This design was run with a modified .lib file in place of the original IHP SG13G2 PDK's. Gate delays, capacitances and power were changed (see the excerpt below), so these are not the results of the original IHP SG13G2. The PDK's .lef, .gds and wire RC files are unchanged.

### config.mk
export PLATFORM = ihp-sg13g2
export DESIGN_NAME = robo_step_scheduler
export DESIGN_NICKNAME = d
export VERILOG_FILES = /design/src/rtl/robo_step_scheduler.sv
export SDC_FILE = /design/constraint.sdc
export NUM_CORES = 1
export LEC_CHECK = 0
export ABC_CLOCK_PERIOD_IN_PS = 1600
export BUFFER_PORTS_ARGS = -buffer_cell sg13g2_buf_2
export CORE_AREA = 20 20 117 120
export DETAILED_ROUTE_END_ITERATION = 12
export DIE_AREA = 0 0 137 140
export LIB_FILES = /design/modified/sg13g2_stdcell_typ_1p20V_25C.lib
export PLACE_DENSITY = 0.74
export SLEW_MARGIN = 10
export SYNTH_ARGS = -nofsm -noshare
export SYNTH_HDL_FRONTEND = slang
export SYNTH_SLANG_ARGS = --single-unit
### constraint.sdc
create_clock -name clock50_i -period 1.6 [get_ports clock50_i]
set_clock_uncertainty 0.2 [all_clocks]
set_input_delay 0 -clock clock50_i [delete_from_list [all_inputs] [get_ports clock50_i]]
set_output_delay 0 -clock clock50_i [all_outputs]
set_load 0.05 [all_outputs]
### src/rtl/robo_step_scheduler.sv
// Robot step scheduler: turns gamepad button levels and VGA frames into a timed
// robo_tick cadence, followed by a sensor settle window and a req/ack map update.
//
// state       | meaning
// ST_PAUSE    | idle, waiting for Start (auto mode) or A (single step)
// ST_WAIT_FRM | auto mode, counting frame edges up to the selected period
// ST_TICK     | one-cycle robo_tick, step_count advances
// ST_SETTLE   | sensors settle for SETTLE_CYC cycles
// ST_UPDATE   | upd_req held until upd_ack or timeout
module robo_step_scheduler #(
  parameter int FRAME_BASE  = 32,
  parameter int SPEED_INIT  = 1,
  parameter int SETTLE_CYC  = 4,
  parameter int TIMEOUT_CYC = 1000
) (
  input  logic        clock50_i,
  input  logic        reset_n_i,
  input  logic        v_sync_i,
  input  logic [11:0] botoes_i,
  input  logic        upd_ack_i,
  output logic        robo_tick_o,
  output logic        upd_req_o,
  output logic        running_o,
  output logic        error_o,
  output logic [2:0]  speed_idx_o,
  output logic [15:0] step_count_o
);

  localparam int FW = $clog2(FRAME_BASE);
  localparam int TW = $clog2(TIMEOUT_CYC + SETTLE_CYC + 1);

  typedef enum logic [2:0] {
    ST_PAUSE,
    ST_WAIT_FRM,
    ST_TICK,
    ST_SETTLE,
    ST_UPDATE
  } state_t;

  state_t state_q, state_d;

  logic          vs_meta_q, vs_sync_q, vs_prev_q;
  logic [3:0]    btn_q, btn_prev_q;
  logic          running_q, running_d;
  logic          error_q, error_d;
  logic [FW-1:0] frame_cnt_q, frame_cnt_d;
  logic [TW-1:0] timer_q, timer_d;
  logic [15:0]   step_count_q, step_count_d;
  logic [2:0]    speed_idx_q, speed_idx_d;

  logic          frame_edge;
  logic [3:0]    btn_edge;
  logic          start_e, a_e, up_e, dn_e;
  logic [FW:0]   period_m1;
  logic          frame_done;
  logic          keep_running;
  logic          unused_btn;

  assign unused_btn = ^botoes_i[11:4];

  // v_sync idles high, so the synchronizer resets high to avoid a false frame edge
  always_ff @(posedge clock50_i or negedge reset_n_i) begin
    if (!reset_n_i) begin
      vs_meta_q  <= 1'b1;
      vs_sync_q  <= 1'b1;
      vs_prev_q  <= 1'b1;
      btn_q      <= '0;
      btn_prev_q <= '0;
    end else begin
      vs_meta_q  <= v_sync_i;
      vs_sync_q  <= vs_meta_q;
      vs_prev_q  <= vs_sync_q;
      btn_q      <= botoes_i[3:0];
      btn_prev_q <= btn_q;
    end
  end

  assign frame_edge = vs_prev_q & ~vs_sync_q;
  assign btn_edge   = btn_q & ~btn_prev_q;
  assign start_e    = btn_edge[0];
  assign a_e        = btn_edge[1];
  assign up_e       = btn_edge[2];
  assign dn_e       = btn_edge[3];

  assign period_m1    = (FW+1)'(FRAME_BASE >> speed_idx_q) - (FW+1)'(1);
  assign frame_done   = {1'b0, frame_cnt_q} >= period_m1;
  assign keep_running = running_q & ~start_e;

  always_ff @(posedge clock50_i or negedge reset_n_i) begin
    if (!reset_n_i) state_q <= ST_PAUSE;
    else            state_q <= state_d;
  end

  always_comb begin
    state_d = state_q;
    case (state_q)
      ST_PAUSE: begin
        if (start_e)  state_d = ST_WAIT_FRM;
        else if (a_e) state_d = ST_TICK;
      end
      ST_WAIT_FRM: begin
        if (start_e)                       state_d = ST_PAUSE;
        else if (frame_edge && frame_done) state_d = ST_TICK;
      end
      ST_TICK:   state_d = ST_SETTLE;
      ST_SETTLE: if (timer_q == '0) state_d = ST_UPDATE;
      ST_UPDATE: begin
        if (upd_ack_i)          state_d = keep_running ? ST_WAIT_FRM : ST_PAUSE;
        else if (timer_q == '0) state_d = ST_PAUSE;
      end
      default:   state_d = ST_PAUSE;
    endcase
  end

  always_comb begin
    robo_tick_o = (state_q == ST_TICK);
    upd_req_o   = (state_q == ST_UPDATE);
  end

  always_comb begin
    running_d    = running_q;
    error_d      = error_q;
    frame_cnt_d  = frame_cnt_q;
    timer_d      = timer_q;
    step_count_d = step_count_q;
    speed_idx_d  = speed_idx_q;

    if (up_e && !dn_e && speed_idx_q < 3'd5)      speed_idx_d = speed_idx_q + 3'd1;
    else if (dn_e && !up_e && speed_idx_q != '0)  speed_idx_d = speed_idx_q - 3'd1;

    case (state_q)
      ST_PAUSE: begin
        if (start_e) begin
          running_d   = 1'b1;
          frame_cnt_d = '0;
        end
      end
      ST_WAIT_FRM: begin
        if (start_e)         running_d   = 1'b0;
        else if (frame_edge) frame_cnt_d = frame_done ? '0 : frame_cnt_q + 1'b1;
      end
      ST_TICK: begin
        running_d    = keep_running;
        step_count_d = step_count_q + 16'd1;
        timer_d      = TW'(SETTLE_CYC - 1);
      end
      ST_SETTLE: begin
        running_d = keep_running;
        timer_d   = (timer_q == '0) ? TW'(TIMEOUT_CYC - 1) : timer_q - 1'b1;
      end
      ST_UPDATE: begin
        running_d = keep_running;
        if (upd_ack_i) begin
          frame_cnt_d = '0;
        end else if (timer_q == '0) begin
          error_d   = 1'b1;
          running_d = 1'b0;
        end else begin
          timer_d = timer_q - 1'b1;
        end
      end
      default: ;
    endcase
  end

  always_ff @(posedge clock50_i or negedge reset_n_i) begin
    if (!reset_n_i) begin
      running_q    <= 1'b0;
      error_q      <= 1'b0;
      frame_cnt_q  <= '0;
      timer_q      <= '0;
      step_count_q <= '0;
      speed_idx_q  <= 3'(SPEED_INIT);
    end else begin
      running_q    <= running_d;
      error_q      <= error_d;
      frame_cnt_q  <= frame_cnt_d;
      timer_q      <= timer_d;
      step_count_q <= step_count_d;
      speed_idx_q  <= speed_idx_d;
    end
  end

  assign running_o    = running_q;
  assign error_o      = error_q;
  assign speed_idx_o  = speed_idx_q;
  assign step_count_o = step_count_q;

endmodule

### ihp-sg13g2_excerpts/config.mk
# From ihp-sg13g2/config.mk (excerpt)
# A value set with ?= is a default, which the design's own settings replace.
export DONT_USE_CELLS += \
sg13g2_lgcp_1 \
sg13g2_sighold \
sg13g2_slgcp_1 \
sg13g2_dfrbp_2
export IO_PLACER_V ?= Metal2
export IO_PLACER_H ?= Metal3
export MIN_ROUTING_LAYER    ?= Metal2
export MAX_ROUTING_LAYER    ?= Metal5
### ihp-sg13g2_excerpts/tech.lef
# From ihp-sg13g2/lef/sg13g2_tech.lef (excerpt)
LAYER Metal2
  TYPE ROUTING ;
  DIRECTION VERTICAL ;
  PITCH 0.48 ;
  WIDTH 0.20 ;
END Metal2
LAYER Metal3
  TYPE ROUTING ;
  DIRECTION HORIZONTAL ;
  PITCH 0.42 ;
  WIDTH 0.20 ;
END Metal3
LAYER Metal4
  TYPE ROUTING ;
  DIRECTION VERTICAL ;
  PITCH 0.48 ;
  WIDTH 0.20 ;
END Metal4
LAYER Metal5
  TYPE ROUTING ;
  DIRECTION HORIZONTAL ;
  PITCH 0.42 ;
  WIDTH 0.20 ;
END Metal5
# From ihp-sg13g2/lef/sg13g2_stdcell.lef (excerpt)
SITE CoreSite
  CLASS CORE ;
  SIZE 0.48 BY 3.78 ;
END CoreSite
### ihp-sg13g2_excerpts/setRC.tcl
# From ihp-sg13g2/setRC.tcl (excerpt)
# Resistance in kohm and capacitance in pF, per um of wire. Final timing uses extracted values instead.
set_layer_rc -layer Metal2 -resistance 2.53519E-03 -capacitance 1.69121E-04
set_layer_rc -layer Metal3 -resistance 1.54329E-03 -capacitance 1.82832E-04
set_layer_rc -layer Metal4 -resistance 6.31424E-04 -capacitance 1.66454E-04
set_layer_rc -layer Metal5 -resistance 6.84051E-04 -capacitance 8.57431E-05
set_wire_rc -signal -resistance 2.07259E-03 -capacitance 1.73072E-04
set_wire_rc -clock -resistance 2.48603E-03 -capacitance 1.44812E-04
### ihp-sg13g2_excerpts/modified/cells.lib
/* Modified .lib (not the original IHP SG13G2 values) */
/* Excerpt of the modified library that the flow read. Cells: for some kinds of gate, the type with
   the most instances after synthesis of the first run. Some cells of the worst setup path after
   layout of the first run are included. Delay tables are given for some arcs of that path, cut to
   the rows and columns near its slews and loads. Where several tables fit an arc's edges, the
   slowest sets its delay; tables that set no delay on this path are left out. Further tables are
   examples, with their first few index points only. Everything else is left out. */
/* /design/modified/sg13g2_stdcell_typ_1p20V_25C.lib (modified) */
library (sg13g2_stdcell_typ_1p20V_25C) {
  delay_model : table_lookup;
  capacitive_load_unit (1,pf);
  leakage_power_unit : "1pW";
  time_unit : "1ns";
  voltage_unit : "1V";
  nom_voltage : 1.2;
  power_lut_template (POWER_7x7ds1) {
    variable_1 : input_transition_time;
    variable_2 : total_output_net_capacitance;
  }
  lu_table_template (TIMING_DELAY_7x7ds1) {
    variable_1 : input_net_transition;
    variable_2 : total_output_net_capacitance;
  }
  power_lut_template (passive_POWER_7x1ds1) {
    variable_1 : input_transition_time;
  }
  cell (sg13g2_a21oi_1) {
    area : 9.072;
    cell_leakage_power : 179.729;
    pin (Y) {
      direction : "output";
      function : "!((A1*A2)+B1)";
      timing () {
        related_pin : "A1";
        timing_sense : negative_unate;
        timing_type : combinational;
        cell_rise (TIMING_DELAY_7x7ds1) {
          index_1 ("0.0186, 0.0966, 0.174");
          index_2 ("0.001, 0.0234, 0.039");
          values ( \
            "0.0483175, 0.184064, 0.276798", \
            "0.0748272, 0.217497, 0.310668", \
            "0.0893387, 0.245606, 0.339962" \
          );
        }
      }
    }
    pin (A1) {
      direction : "input";
      capacitance : 0.00385782;
      rise_capacitance : 0.00382198;
      fall_capacitance : 0.00389366;
    }
    pin (A2) {
      direction : "input";
      capacitance : 0.00390335;
      rise_capacitance : 0.00396265;
      fall_capacitance : 0.00384404;
    }
    pin (B1) {
      direction : "input";
      capacitance : 0.00368421;
      rise_capacitance : 0.00377446;
      fall_capacitance : 0.00359397;
    }
  }
  cell (sg13g2_and2_1) {
    area : 9.072;
    cell_leakage_power : 184.397;
    pin (X) {
      direction : "output";
      function : "(A*B)";
    }
    pin (A) {
      direction : "input";
      capacitance : 0.00292394;
      rise_capacitance : 0.00292603;
      fall_capacitance : 0.00292185;
    }
    pin (B) {
      direction : "input";
      capacitance : 0.00291654;
      rise_capacitance : 0.00297792;
      fall_capacitance : 0.00285515;
    }
  }
  cell (sg13g2_and4_2) {
    area : 16.3296;
    pin (X) {
      direction : "output";
      function : "(A*B*C*D)";
      timing () {
        related_pin : "A";
        timing_sense : positive_unate;
        timing_type : combinational;
        cell_rise (TIMING_DELAY_7x7ds1) {
          index_1 ("0.174, 0.3294, 0.6408");
          index_2 ("0.001, 0.0468, 0.078");
          values ( \
            "0.224796, 0.33634, 0.389153", \
            "0.274111, 0.388829, 0.441897", \
            "0.347038, 0.470921, 0.524506" \
          );
        }
      }
    }
    pin (A) {
      direction : "input";
      capacitance : 0.00272972;
      rise_capacitance : 0.00271969;
      fall_capacitance : 0.00273976;
    }
    pin (B) {
      direction : "input";
      capacitance : 0.00286647;
      rise_capacitance : 0.00291148;
      fall_capacitance : 0.00282147;
    }
    pin (C) {
      direction : "input";
      capacitance : 0.00286395;
      rise_capacitance : 0.00291961;
      fall_capacitance : 0.00280829;
    }
    pin (D) {
      direction : "input";
      capacitance : 0.00287166;
      rise_capacitance : 0.00293815;
      fall_capacitance : 0.00280518;
    }
  }
  cell (sg13g2_buf_1) {
    area : 7.2576;
    cell_leakage_power : 307.784;
    pin (X) {
      direction : "output";
      function : "A";
      timing () {
        related_pin : "A";
        timing_sense : positive_unate;
        timing_type : combinational;
        cell_rise (TIMING_DELAY_7x7ds1) {
          index_1 ("0.0186, 0.0966");
          index_2 ("0.001, 0.0234, 0.039");
          values ( \
            "0.0357846, 0.0830268, 0.114402", \
            "0.0597415, 0.107444, 0.13887" \
          );
        }
      }
    }
    pin (A) {
      direction : "input";
      capacitance : 0.00291977;
      rise_capacitance : 0.00295762;
      fall_capacitance : 0.00288192;
    }
  }
  cell (sg13g2_dfrbpq_1) {
    area : 48.9888;
    cell_leakage_power : 765.774;
    pin (Q) {
      direction : "output";
      function : "IQ";
    }
    pin (CLK) {
      direction : "input";
      capacitance : 0.00301895;
      rise_capacitance : 0.00323659;
      fall_capacitance : 0.00276504;
      internal_power () {
        rise_power (passive_POWER_7x1ds1) {
          index_1 ("0.0186, 0.0966");
          values ( \
            "0.0146922, 0.0141785" \
          );
        }
      }
    }
    pin (D) {
      direction : "input";
      capacitance : 0.00154739;
      rise_capacitance : 0.00153639;
      fall_capacitance : 0.00155839;
    }
    pin (RESET_B) {
      direction : "input";
      capacitance : 0.00554446;
      rise_capacitance : 0.00555528;
      fall_capacitance : 0.00553543;
    }
    ff (IQ,IQN) {
      clear : "RESET_B'";
      clocked_on : "CLK";
      next_state : "D";
    }
  }
  cell (sg13g2_dfrbpq_2) {
    area : 50.8032;
    pin (Q) {
      direction : "output";
      function : "IQ";
      timing () {
        related_pin : "CLK";
        timing_sense : non_unate;
        timing_type : rising_edge;
        cell_rise (TIMING_DELAY_7x7ds1) {
          index_1 ("0.0186, 0.0966");
          index_2 ("0.001, 0.0468");
          values ( \
            "0.212698, 0.303841", \
            "0.260386, 0.351517" \
          );
        }
      }
    }
    pin (CLK) {
      direction : "input";
      capacitance : 0.00302918;
      rise_capacitance : 0.00324719;
      fall_capacitance : 0.00277482;
    }
    pin (D) {
      direction : "input";
      capacitance : 0.00155138;
      rise_capacitance : 0.00154053;
      fall_capacitance : 0.00156223;
    }
    pin (RESET_B) {
      direction : "input";
      capacitance : 0.00559248;
      rise_capacitance : 0.00560378;
      fall_capacitance : 0.00558308;
    }
    ff (IQ,IQN) {
      clear : "RESET_B'";
      clocked_on : "CLK";
      next_state : "D";
    }
  }
  cell (sg13g2_inv_1) {
    area : 5.4432;
    cell_leakage_power : 119.076;
    pin (Y) {
      direction : "output";
      function : "!(A)";
      timing () {
        related_pin : "A";
        timing_sense : negative_unate;
        timing_type : combinational;
        cell_rise (TIMING_DELAY_7x7ds1) {
          index_1 ("0.0186, 0.0966, 0.174");
          index_2 ("0.001, 0.0234, 0.039");
          values ( \
            "0.0228268, 0.0942356, 0.142232", \
            "0.0442151, 0.141391, 0.1913", \
            "0.0548998, 0.178743, 0.234473" \
          );
        }
      }
    }
    pin (A) {
      direction : "input";
      capacitance : 0.00260938;
      rise_capacitance : 0.00265647;
      fall_capacitance : 0.0025623;
    }
  }
  cell (sg13g2_mux2_1) {
    area : 18.144;
    cell_leakage_power : 490.215;
    pin (X) {
      direction : "output";
      function : "(!S*A0)+(S*A1)";
      timing () {
        related_pin : "A0";
        timing_sense : positive_unate;
        timing_type : combinational;
        cell_rise (TIMING_DELAY_7x7ds1) {
          index_1 ("0.0186, 0.0966");
          index_2 ("0.001, 0.0234");
          values ( \
            "0.0590995, 0.111927", \
            "0.0856657, 0.138743" \
          );
        }
      }
    }
    pin (A0) {
      direction : "input";
      capacitance : 0.00316983;
      rise_capacitance : 0.00321823;
      fall_capacitance : 0.00312141;
    }
    pin (A1) {
      direction : "input";
      capacitance : 0.00328846;
      rise_capacitance : 0.00333667;
      fall_capacitance : 0.00324024;
    }
    pin (S) {
      direction : "input";
      capacitance : 0.00575735;
      rise_capacitance : 0.00581011;
      fall_capacitance : 0.00570459;
    }
  }
  cell (sg13g2_nand2_1) {
    area : 7.2576;
    cell_leakage_power : 144.617;
    pin (Y) {
      direction : "output";
      function : "!(A*B)";
    }
    pin (A) {
      direction : "input";
      capacitance : 0.00395372;
      rise_capacitance : 0.00401087;
      fall_capacitance : 0.00389658;
    }
    pin (B) {
      direction : "input";
      capacitance : 0.00408002;
      rise_capacitance : 0.00424156;
      fall_capacitance : 0.00391847;
    }
  }
  cell (sg13g2_nand3_1) {
    area : 9.072;
    pin (Y) {
      direction : "output";
      function : "!(A*B*C)";
      timing () {
        related_pin : "A";
        timing_sense : negative_unate;
        timing_type : combinational;
        cell_fall (TIMING_DELAY_7x7ds1) {
          index_1 ("0.0186, 0.0966");
          index_2 ("0.001, 0.0234");
          values ( \
            "0.0325079, 0.13338", \
            "0.0513712, 0.16064" \
          );
        }
      }
    }
    pin (A) {
      direction : "input";
      capacitance : 0.00394528;
      rise_capacitance : 0.00399456;
      fall_capacitance : 0.00389601;
    }
    pin (B) {
      direction : "input";
      capacitance : 0.004123;
      rise_capacitance : 0.00426743;
      fall_capacitance : 0.00397858;
    }
    pin (C) {
      direction : "input";
      capacitance : 0.00408146;
      rise_capacitance : 0.00424734;
      fall_capacitance : 0.00391558;
    }
  }
  cell (sg13g2_nor2_1) {
    area : 7.2576;
    cell_leakage_power : 203.163;
    pin (Y) {
      direction : "output";
      function : "!(A+B)";
    }
    pin (A) {
      direction : "input";
      capacitance : 0.00352719;
      rise_capacitance : 0.00349413;
      fall_capacitance : 0.00356025;
    }
    pin (B) {
      direction : "input";
      capacitance : 0.00338611;
      rise_capacitance : 0.00347161;
      fall_capacitance : 0.00330059;
    }
  }
  cell (sg13g2_nor4_2) {
    area : 21.7728;
    pin (Y) {
      direction : "output";
      function : "!(A+B+C+D)";
      timing () {
        related_pin : "C";
        timing_sense : negative_unate;
        timing_type : combinational;
        cell_rise (TIMING_DELAY_7x7ds1) {
          index_1 ("0.0966, 0.174, 0.3294");
          index_2 ("0.001, 0.0468");
          values ( \
            "0.134743, 0.459376", \
            "0.153364, 0.487793", \
            "0.180071, 0.545373" \
          );
        }
      }
    }
    pin (A) {
      direction : "input";
      capacitance : 0.0066803;
      rise_capacitance : 0.00660313;
      fall_capacitance : 0.00675746;
    }
    pin (B) {
      direction : "input";
      capacitance : 0.00663191;
      rise_capacitance : 0.00661178;
      fall_capacitance : 0.00665202;
    }
    pin (C) {
      direction : "input";
      capacitance : 0.00657959;
      rise_capacitance : 0.00661217;
      fall_capacitance : 0.00654701;
    }
    pin (D) {
      direction : "input";
      capacitance : 0.00641941;
      rise_capacitance : 0.00663367;
      fall_capacitance : 0.00620514;
    }
  }
  cell (sg13g2_o21ai_1) {
    area : 9.072;
    cell_leakage_power : 250.747;
    pin (Y) {
      direction : "output";
      function : "!((A1+A2)*B1)";
      timing () {
        related_pin : "A1";
        timing_sense : negative_unate;
        timing_type : combinational;
        cell_rise (TIMING_DELAY_7x7ds1) {
          index_1 ("0.0186, 0.0966, 0.174");
          index_2 ("0.001, 0.0234, 0.039");
          values ( \
            "0.046789, 0.156539, 0.231689", \
            "0.0667438, 0.179222, 0.25457", \
            "0.0797188, 0.198635, 0.274259" \
          );
        }
      }
      internal_power () {
        related_pin : "B1";
        rise_power (POWER_7x7ds1) {
          index_1 ("0.0186, 0.0966");
          index_2 ("0.001, 0.0234, 0.039");
          values ( \
            "0.00224398, 0.00292447, 0.00291437", \
            "0.00204077, 0.00261173, 0.00266336" \
          );
        }
      }
    }
    pin (A1) {
      direction : "input";
      capacitance : 0.00431558;
      rise_capacitance : 0.00443415;
      fall_capacitance : 0.00419702;
    }
    pin (A2) {
      direction : "input";
      capacitance : 0.00427597;
      rise_capacitance : 0.00451525;
      fall_capacitance : 0.00403668;
    }
    pin (B1) {
      direction : "input";
      capacitance : 0.00410833;
      rise_capacitance : 0.00422351;
      fall_capacitance : 0.00399314;
    }
  }
  cell (sg13g2_or3_1) {
    area : 12.7008;
    cell_leakage_power : 319.438;
    pin (X) {
      direction : "output";
      function : "(A+B+C)";
      timing () {
        related_pin : "A";
        timing_sense : positive_unate;
        timing_type : combinational;
        cell_rise (TIMING_DELAY_7x7ds1) {
          index_1 ("0.0186, 0.0966");
          index_2 ("0.001, 0.0234, 0.039");
          values ( \
            "0.0632653, 0.129553, 0.172389", \
            "0.103333, 0.170007, 0.212804" \
          );
        }
      }
    }
    pin (A) {
      direction : "input";
      capacitance : 0.00363192;
      rise_capacitance : 0.00364673;
      fall_capacitance : 0.00361712;
    }
    pin (B) {
      direction : "input";
      capacitance : 0.00353868;
      rise_capacitance : 0.00359013;
      fall_capacitance : 0.00348723;
    }
    pin (C) {
      direction : "input";
      capacitance : 0.00336431;
      rise_capacitance : 0.00349915;
      fall_capacitance : 0.00322949;
    }
  }
  cell (sg13g2_xnor2_1) {
    area : 14.5152;
    cell_leakage_power : 545.348;
    pin (Y) {
      direction : "output";
      function : "!(A^B)";
      timing () {
        related_pin : "B";
        timing_sense : positive_unate;
        timing_type : combinational;
        when : "A";
        cell_fall (TIMING_DELAY_7x7ds1) {
          index_1 ("0.0186, 0.0966");
          index_2 ("0.001, 0.0234");
          values ( \
            "0.0906443, 0.205619", \
            "0.130987, 0.249002" \
          );
        }
      }
      internal_power () {
        related_pin : "B";
        rise_power (POWER_7x7ds1) {
          index_1 ("0.0186, 0.0966, 0.174");
          index_2 ("0.001, 0.0234");
          values ( \
            "0.0093865, 0.00934749", \
            "0.00898861, 0.00917464", \
            "0.0089952, 0.00919109" \
          );
        }
      }
    }
    pin (A) {
      direction : "input";
      capacitance : 0.00697102;
      rise_capacitance : 0.00701218;
      fall_capacitance : 0.00692986;
    }
    pin (B) {
      direction : "input";
      capacitance : 0.0063095;
      rise_capacitance : 0.00633592;
      fall_capacitance : 0.00628309;
    }
  }
}
Results with the modified .lib:
# ---- After elaboration in Yosys (flattened, before gate mapping)
# Cells that the tools add are included.
dict set report totals {
  regBits 50
  out_inout_bits 23
  word_cells 89
  inputBits 16
}
dict set report classes {
  eq_ne 15
  n_reduce_logical 20
  add_sub_neg 6
  muxes 26
  n_shift 1
  bitwise_logic 7
  magnitude_cmp 2
}
# cell n
set op_table {}
lappend op_table {{$mux 10} 3}
lappend op_table {{$pmux 10 s3} 1}
lappend op_table {{$mux 3} 9}
lappend op_table {{$mux 5} 5}
lappend op_table {{$add 16x1->16 const B} 1}
lappend op_table {{$ne 2x2->1 const B} 8}
lappend op_table {{$pmux 3 s5} 1}
lappend op_table {{$pmux 5 s3} 1}
lappend op_table {{$logic_not 10->1} 1}
lappend op_table {{$sub 10x1->10 const B} 1}
lappend op_table {{$reduce_and 3->1} 3}
lappend op_table {{$reduce_bool 3->1} 3}
lappend op_table {{$eq 3x2->1 const B} 2}
lappend op_table {{$ge 5x6->1} 1}
lappend op_table {{$ne 3x3->1 const B} 2}
lappend op_table {{$shr 6x3->6 const A} 1}
lappend op_table {{$sub 6x2->6 const B} 1}
lappend op_table {{$add 5x1->5 const B} 1}
lappend op_table {{$logic_and 1x1->1} 5}
lappend op_table {{$mux 1} 5}
lappend op_table {{$reduce_and 5->1} 1}
lappend op_table {{$and 4x4->4} 1}
lappend op_table {{$not 4->4} 1}
lappend op_table {{$pmux 1 s4} 1}
lappend op_table {{14 further kinds} 18}

# ---- Depth between registers and ports, before layout
# Gate-level depths: netlist of the first run.
dict set report depth {
  ltp_word 7
  mapped_depth 7
  ltp_nobuf 5
}

# ---- Worst setup path after synthesis of the first run
# Ideal clock, no wire load.
dict set report synth_path {
  path_type {reg2reg}
  from {register step_count_q[0] (netlist: step_count_o[0])}
  to {register step_count_q[15] (netlist: step_count_o[15])}
  t_required_ns 1.225
  n_path_buf 1
  period_less_slack_ns 1.794
  stages_incl_launch_ff 7
  setup_slack_ns -0.194
  arrival_time_ns 1.419
  setup_ns 0.175
  path_cell_list {dfrbpq_1 > nand3_1 > nor4_2 > and4_1 > buf_1 > nand4_1 > xnor2_1}
}
dict set report synth_between {
  elab_chain_len 1
}
# element line_no
set synth_lines {}
lappend synth_lines {{start, declared} 48} ;# logic [15:0] step_count_q, step_count_d;
lappend synth_lines {{start signal, assigned} 179} ;# step_count_q <= step_count_d;
lappend synth_lines {{$add 16x1->16} 144} ;# step_count_d = step_count_q + 16'd1;
# Every way passes these cells.
# A chain may end at the register's enable or synchronous reset.

# ---- Worst setup path after layout of the first run
dict set report layout_path {
  from {register step_count_q[1] (netlist: step_count_o[1])}
  to {register step_count_q[14] (netlist: step_count_o[14])}
}
# Same word-level chain as after synthesis.

# ---- Cells and area after synthesis of the first run, for the excerpt's cell types
# cell n total_area_um2
set synth_cells_by_type {}
lappend synth_cells_by_type {dfrbpq_1 50 2449.4}
lappend synth_cells_by_type {o21ai_1 21 190.5}
lappend synth_cells_by_type {nand2_1 21 152.4}
lappend synth_cells_by_type {a21oi_1 14 127.0}
lappend synth_cells_by_type {inv_1 14 76.2}
lappend synth_cells_by_type {xnor2_1 12 174.2}
lappend synth_cells_by_type {nor2_1 12 87.1}
lappend synth_cells_by_type {and2_1 9 81.6}
lappend synth_cells_by_type {nand3_1 8 72.6}
lappend synth_cells_by_type {buf_1 7 50.8}
lappend synth_cells_by_type {or3_1 5 63.5}
lappend synth_cells_by_type {nor4_2 2 43.5}
lappend synth_cells_by_type {mux2_1 1 18.1}
lappend synth_cells_by_type {{types not in the excerpt (19)} 86 954.2}
lappend synth_cells_by_type {total 262 4541.3}

# ---- Cell delays on the worst setup path of the routed design of the first run
# Extracted parasitics: loads include the wires, and delays are computed at the effective capacitance, not at the whole load.
dict set report layout_path_start {
  path_type {reg2reg}
  launch_clk_at_ns 0.1640
}
# cell pins edge_in_out wire_delay_in_ns input_transition_ns load_pF arc_delay_ns out_arrival_ns
set layout_path_arcs {}
lappend layout_path_arcs {dfrbpq_2 {CLK to Q} {rise to rise} 0.0000 0.0339 0.0282 0.2758 0.4398}
lappend layout_path_arcs {nand3_1 {A to Y} {rise to fall} 0.0004 0.0868 0.0160 0.1215 0.5617}
lappend layout_path_arcs {nor4_2 {C to Y} {fall to rise} 0.0003 0.1157 0.0125 0.2216 0.7836}
lappend layout_path_arcs {and4_2 {A to X} {rise to rise} 0.0002 0.1964 0.0240 0.2879 1.0717}
lappend layout_path_arcs {buf_1 {A to X} {rise to rise} 0.0004 0.0932 0.0096 0.0769 1.1490}
lappend layout_path_arcs {nand3_1 {B to Y} {rise to fall} 0.0001 0.0355 0.0068 0.0700 1.2191}
lappend layout_path_arcs {xnor2_1 {B to Y} {fall to fall} 0.0001 0.0689 0.0030 0.1269 1.3460}
dict set report layout_capture {
  arrival_time_ns 1.3460
  t_required_ns 1.4103
  setup_slack_ns 0.0642
}

Results with the modified .lib:
==> results.cfg, run 1 <==
[critical_path]
slowest_stage = and4_2
cp_cell_sequence = nand3_1 > nor4_2 > and4_2 > buf_1 > nand3_1 > xnor2_1
r2r_slack_ps = 60
cp.required_ps = 1410
critPathMaxFanout = 4
reg2reg_depth = 6
critPathKind = reg -> reg
arrival_ps = 1350
cp-start-kind = flip-flop
cpMostUsedCell = nand3_1
slowest_delay_ps = 290
reg2reg_to = step_count_o[14]$_DFFE_PN0P_
r2r_start = step_count_o[1]$_DFFE_PN0P_
critPathCaptureType = flip-flop
crit_start = step_count_o[1]$_DFFE_PN0P_

[placed_design]
gp_congestion = 0.507
numPortBuffers = 30
post_dp_cell_area_sq_um = 5080
place_hpwl_um = 5720
place_inst = 326
pre_cts_slack_ps = 50.4

[global_routing]
grt_max_degree = 9
gr-usage-all-layers_pct = 5.67
antenna_found_initial = 0
grt-ovfl-total = 0
grt_pass1_wl_um = 12700
grt_pass1_vias = 2237

[power_and_ir_drop]
total_power_mw = 5.02
vdd_drop_max_mv = 9.70
leakagePower_nw = 630
p_per_area_nw_per_um2 = 913

[hold_path]
hold_class = reg -> reg
min_from = vs_meta_q$_DFF_PN1_
worstHoldEndpoint = vs_sync_q$_DFF_PN1_
min_path_cells = 0

[logic_synthesis]
synth_nets = 278
syn_area_sq_um = 4540
syn_area_per_cell_sq_um = 17.3
yosysSeqAreaShare_pct = 53.9
synth_seq_cells = 50
yosysWarnings = 1
ys_types = 32
synth_cells = 262

[sta]
tns_ps = 0
drv_fanout = 0
slew-limit-headroom_pct = 89.8
max_freq_ghz = 0.651
fin_crit_sh_pct = 96.0
rsz0062_at_grt = yes
min_period_ps = 1540
hold_viol = 0
setup_ws_ps = 64.2
maxSlewViolCount = 0
worst_slew_pin_slew_ps = 256
setup_viol = 0

[routing]
drt_iter0_drc = 88
via_count = 2146
vias_per_cell = 5.99
wirelength_um = 7830
dr.pass1.iters = 4
routedWlPerCell_um = 21.9
drt_drc_violations_left = 0
drtAntennaViolNets = 0

[floorplan]
chipWidth_um = 137
pin_count = 39
initial_core_util_pct = 49.8
die_y_um = 140
dieArea_sq_um = 19200
rows = 25
taps = 0
core-area_sq_um = 9120

[final_layout]
drive_above_1_share_pct = 18.2
syn2layout_area_growth_pct = 21.2
area.sequential_sq_um = 2470
final_cell_mix = 46 x buf_1, 39 x dfrbpq_1, 37 x buf_2
final_nets = 369
instances_no_fill = 358
nFillCells = 491
multiInputGateArea_sq_um = 1960
layout_commonest_cell = buf_1
post-route-cell-area_sq_um = 5500
antenna_cells = 0

[clocking]
path_clk_slew_ps = 40
cts_buffers = 9
clock-sinks = 50
h-tree-depth = 3
cts_tree = built
clock_latency_ps = 170
cts_max_path_buffers = 2
root_buffer = buf_4

[run]
cap_viol_max_count = 0

[outcome]
status = complete, no violations
metrics by stage:
| step | hold WS, ps | utilization (%) |
|---|---|---|
| after floorplan | -159 | - |
| after global placement | -115 | 55.7 |
| after detailed placement | -115 | 55.7 |
| after CTS | 47.0 | 59.9 |
| after global routing | 54.2 | 60.4 |
| final | 45.9 | 60.4 |
layout make-up:
cell class	count	area share [%]
Sequential cell	50	44.9
Clock inverter	1	0.0989
Multi-Input combinational cell	189	35.5
Inverter	14	1.38
Clock buffer	15	3.36
Timing Repair Buffer	89	14.7
layer usage:
metal | global-route usage (%) | vias to the layer above | routed length, um
Metal1 | - | 1137 | -
Metal2 | 14.7 | 973 | 4440
Metal3 | 8.77 | 36 | 3220
Metal4 | 0 | 0 | 173
Metal5 | 0 | - | 0
cells in the mapped netlist:
library cell  count  area (sq um)
a21o_1            8           102
a21oi_1          14           127
a21oi_2           1          14.5
a221oi_1          5          72.6
a22oi_1           4          43.4
and2_1            9          81.6
and3_1            2          25.4
and4_1            1          14.5
buf_1             7          50.8
buf_2             2          18.1
dfrbpq_1         50          2450
inv_1            14          76.2
mux2_1            1          18.1
nand2_1          21           152
nand2b_1         13           118
nand3_1           8          72.6
nand3b_1          4          50.8
nand4_1           3          32.7
nor2_1           12          87.1
nor2_2            1          10.9
nor2b_1           9          81.6
nor2b_2           1          12.7
nor3_1           11          99.8
nor4_1            6          65.3
nor4_2            2          43.5
o21ai_1          21           191
or2_1             5          45.4
or3_1             5          63.5
or4_1             2          29.0
or4_2             1          16.3
xnor2_1          12           174
xor2_1            7           102
cell families (layout without fill, tap and decap cells):
group           after synthesis  after routing  share of synthesized area [%]
xor+xnor                     19             19                           6.07
flops                        50             50                           53.9
compound gates               53             53                           12.1
buf+inv                      23            119                           3.20
simple gates                116            116                           24.3
mux                           1              1                          0.400
flip-flops by register name, indices dropped and copies added (netlist names), 3 cells and up:
register and count:
step_count_o 16, timer_q 10, frame_cnt_q 5, btn_prev_q 4
btn_q 4, speed_idx_o 3, state_q 3
report_power, final:
part / switching [mW] / internal (mW)
logic: 0.856 / 0.656
registers: 0.155 / 2.66
clock network: 0.297 / 0.403
worst max path at each step:
stage	end	cells past startpoint
3_3_place_gp	state_q[0]$_DFFE_PN0P_	6
2_1_floorplan	step_count_o[15]$_DFFE_PN0P_	6
3_5_place_dp	step_count_o[11]$_DFFE_PN0P_	6
5_1_grt	frame_cnt_q[4]$_DFFE_PN0P_	6
4_1_cts	step_count_o[11]$_DFFE_PN0P_	6
6_report	step_count_o[14]$_DFFE_PN0P_	6
worst max-delay path, delay by kind of cell (launching register included):
family,cells,cell delay [ps]
XOR/XNOR,1,130
buffers and inverters,1,80
flip-flops,1,280
AND/OR/NAND/NOR,4,700
what timing repair did:
action | in CTS | in global routing
gates resized for setup | 0 | 2
endpoints found under the hold margin | 14 | 0
hold buffers | 12 | 0
endpoints found under the setup margin | 0 | 9
setup buffers | 0 | 4
Note: power is estimated with default switching activity, not from simulation.
==> inputs of run 2 (changes only) <==
CELL_PAD_IN_SITES_DETAIL_PLACEMENT = 2   (was not set)
CELL_PAD_IN_SITES_GLOBAL_PLACEMENT = 2   (was not set)
CORE_AREA = 20 20 135 138   (was 20 20 117 120)
DIE_AREA = 0 0 155 158   (was 0 0 137 140)
PLACE_DENSITY = not set   (was 0.74)
PLACE_DENSITY_LB_ADDON = 0.1   (was not set)
SKIP_CTS_REPAIR_TIMING = 1   (was not set)
Results with the modified .lib:
==> results.cfg, run 2 (synthesized netlist as in run 1, its figures left out) <==
[hold_path]
worstHoldEndpoint = vs_sync_q$_DFF_PN1_
min_path_cells = 0
min_from = vs_meta_q$_DFF_PN1_
hold_class = reg -> reg

[routing]
wl_metal3_um = 3570
dr.pass1.iters = 4
metal4WireLength_um = 38
vias_per_cell = 5.84
routedWlPerCell_um = 24.9
via_count = 2119
drt_iter0_drc = 77
wirelength_um = 9020
drtAntennaViolNets = 0
wl_metal2_um = 5420
drt_drc_violations_left = 0

[final_layout]
layout_commonest_cell = buf_1
final_nets = 374
instances_no_fill = 363
nFillCells = 869
final_cell_mix = 51 x buf_1, 38 x dfrbpq_1, 37 x buf_2
fin_util_pct = 42.6
largest_reg_flops = 16
post-route-cell-area_sq_um = 5540
syn2layout_area_growth_pct = 22.1
drive_above_1_share_pct = 18.5
antenna_cells = 0

[critical_path]
critPathCaptureType = flip-flop
reg2reg_to = state_q[0]$_DFFE_PN0P_
cp-start-kind = flip-flop
critical_path_depth = 5
r2r_start = timer_q[1]$_DFFE_PN0P_
cpMostUsedCell = a21o_1
reg2reg_depth = 5
critPathBufInv = 0
critPathTopFamily = simple AND/OR/NAND/NOR gates
arrival_ps = 1370
critPathMaxFanout = 5
cp.required_ps = 1430
critPathKind = reg -> reg
slowest_delay_ps = 300
slowest_stage = nor4_1
r2r_slack_ps = 60
cp_cell_sequence = or4_2 > nor4_1 > nor3_2 > a21o_1 > a21o_1

[global_routing]
grt_pass1_vias = 2352
gr-usage-all-layers_pct = 5.20
grt_max_degree = 9
antenna_found_initial = 0
grt-ovfl-total = 0
grt_pass1_wl_um = 14400

[sta]
drv_fanout = 0
min_period_ps = 1540
worst_slew_pin_slew_ps = 309
max_freq_ghz = 0.649
slew-limit-headroom_pct = 87.7
hold_viol = 0
tns_ps = 0
setup_viol = 0
maxSlewViolCount = 0
fin_crit_sh_pct = 96.4

[power_and_ir_drop]
p_per_area_nw_per_um2 = 915
seq_power_share_pct = 55.0
leakagePower_nw = 1240
clock_power_share_pct = 14.1
total_power_mw = 5.07
p_int_mw = 3.73
p_comb_share_pct = 30.9
vdd_drop_max_mv = 7.85
switchingPower_mw = 1.35
netSwitchingFraction_pct = 26.5

[floorplan]
core-area_sq_um = 13000
dieArea_sq_um = 24500
taps = 0
die_y_um = 158
chipWidth_um = 155
pin_count = 39
rows = 30
initial_core_util_pct = 34.9

[outcome]
status = complete, no violations

[placed_design]
place_inst = 330
gp_congestion = 0.475
post_dp_cell_area_sq_um = 5110
numPortBuffers = 30
place_hpwl_um = 6990

[clocking]
clock_latency_ps = 170
root_buffer = buf_4
cts_tree = built
clock-sinks = 50
path_clk_slew_ps = 40
cts_max_path_buffers = 2
cts_buffers = 9
h-tree-depth = 3

[run]
cap_viol_max_count = 0
[run 2: changes by cell type in the layout (fill, tap and decap cells not counted), sizes merged]
| cell | previous run | this run |
|---|---|---|
| buf | 92 | 97 |
[run 2: worst max path at each step]
stage | slack [ps] | startpoint | end
2_1_floorplan | -40 | step_count_o[3]$_DFFE_PN0P_ | step_count_o[15]$_DFFE_PN0P_
4_1_cts | -4 | state_q[2]$_DFFE_PN0P_ | frame_cnt_q[4]$_DFFE_PN0P_
3_5_place_dp | 40 | state_q[2]$_DFFE_PN0P_ | frame_cnt_q[4]$_DFFE_PN0P_
6_report | 60 | timer_q[1]$_DFFE_PN0P_ | state_q[0]$_DFFE_PN0P_
5_1_grt | -30 | step_count_o[0]$_DFFE_PN0P_ | step_count_o[11]$_DFFE_PN0P_
3_3_place_gp | 90 | timer_q[1]$_DFFE_PN0P_ | state_q[0]$_DFFE_PN0P_
[run 2: stage by stage]
| stage | hold slack, ps | setup WS (ps) |
|---|---|---|
| detailed placement | -115 | 44.9 |
| CTS | -305 | -3.52 |
| global placement | -114 | 91.2 |
| floorplan | -159 | -43.6 |
| finish | 52.0 | 58.0 |
| global route | 59.6 | -32.8 |
[run 2: metal layers]
| metal | share of wire (%) | GRT usage (%) |
|---|---|---|
| Metal2 | 60 | 14.0 |
| Metal3 | 40 | 7.71 |
| Metal4 | 0.42 | 0 |
| Metal5 | 0 | 0 |
[run 2: area by class of cell]
cell class	instances	area [sq um]	share of cell area [%]
repair buffers	94	847	15.3
flip-flops and latches	50	2470	44.6
clock inverters	1	5.44	0.0982
clock buffers	15	185	3.34
multi-input cells	189	1960	35.3
inverters	14	76.2	1.37
[run 2: power groups by stage]
stage               Clock, mW  Sequential, mW  Combinational, mW
floorplan                   0            2.98              0.849
global placement            0            2.82               1.50
detailed placement          0            2.82               1.53
CTS                     0.745            2.80               1.53
global route            0.786            2.81               1.72
finish                  0.715            2.79               1.57
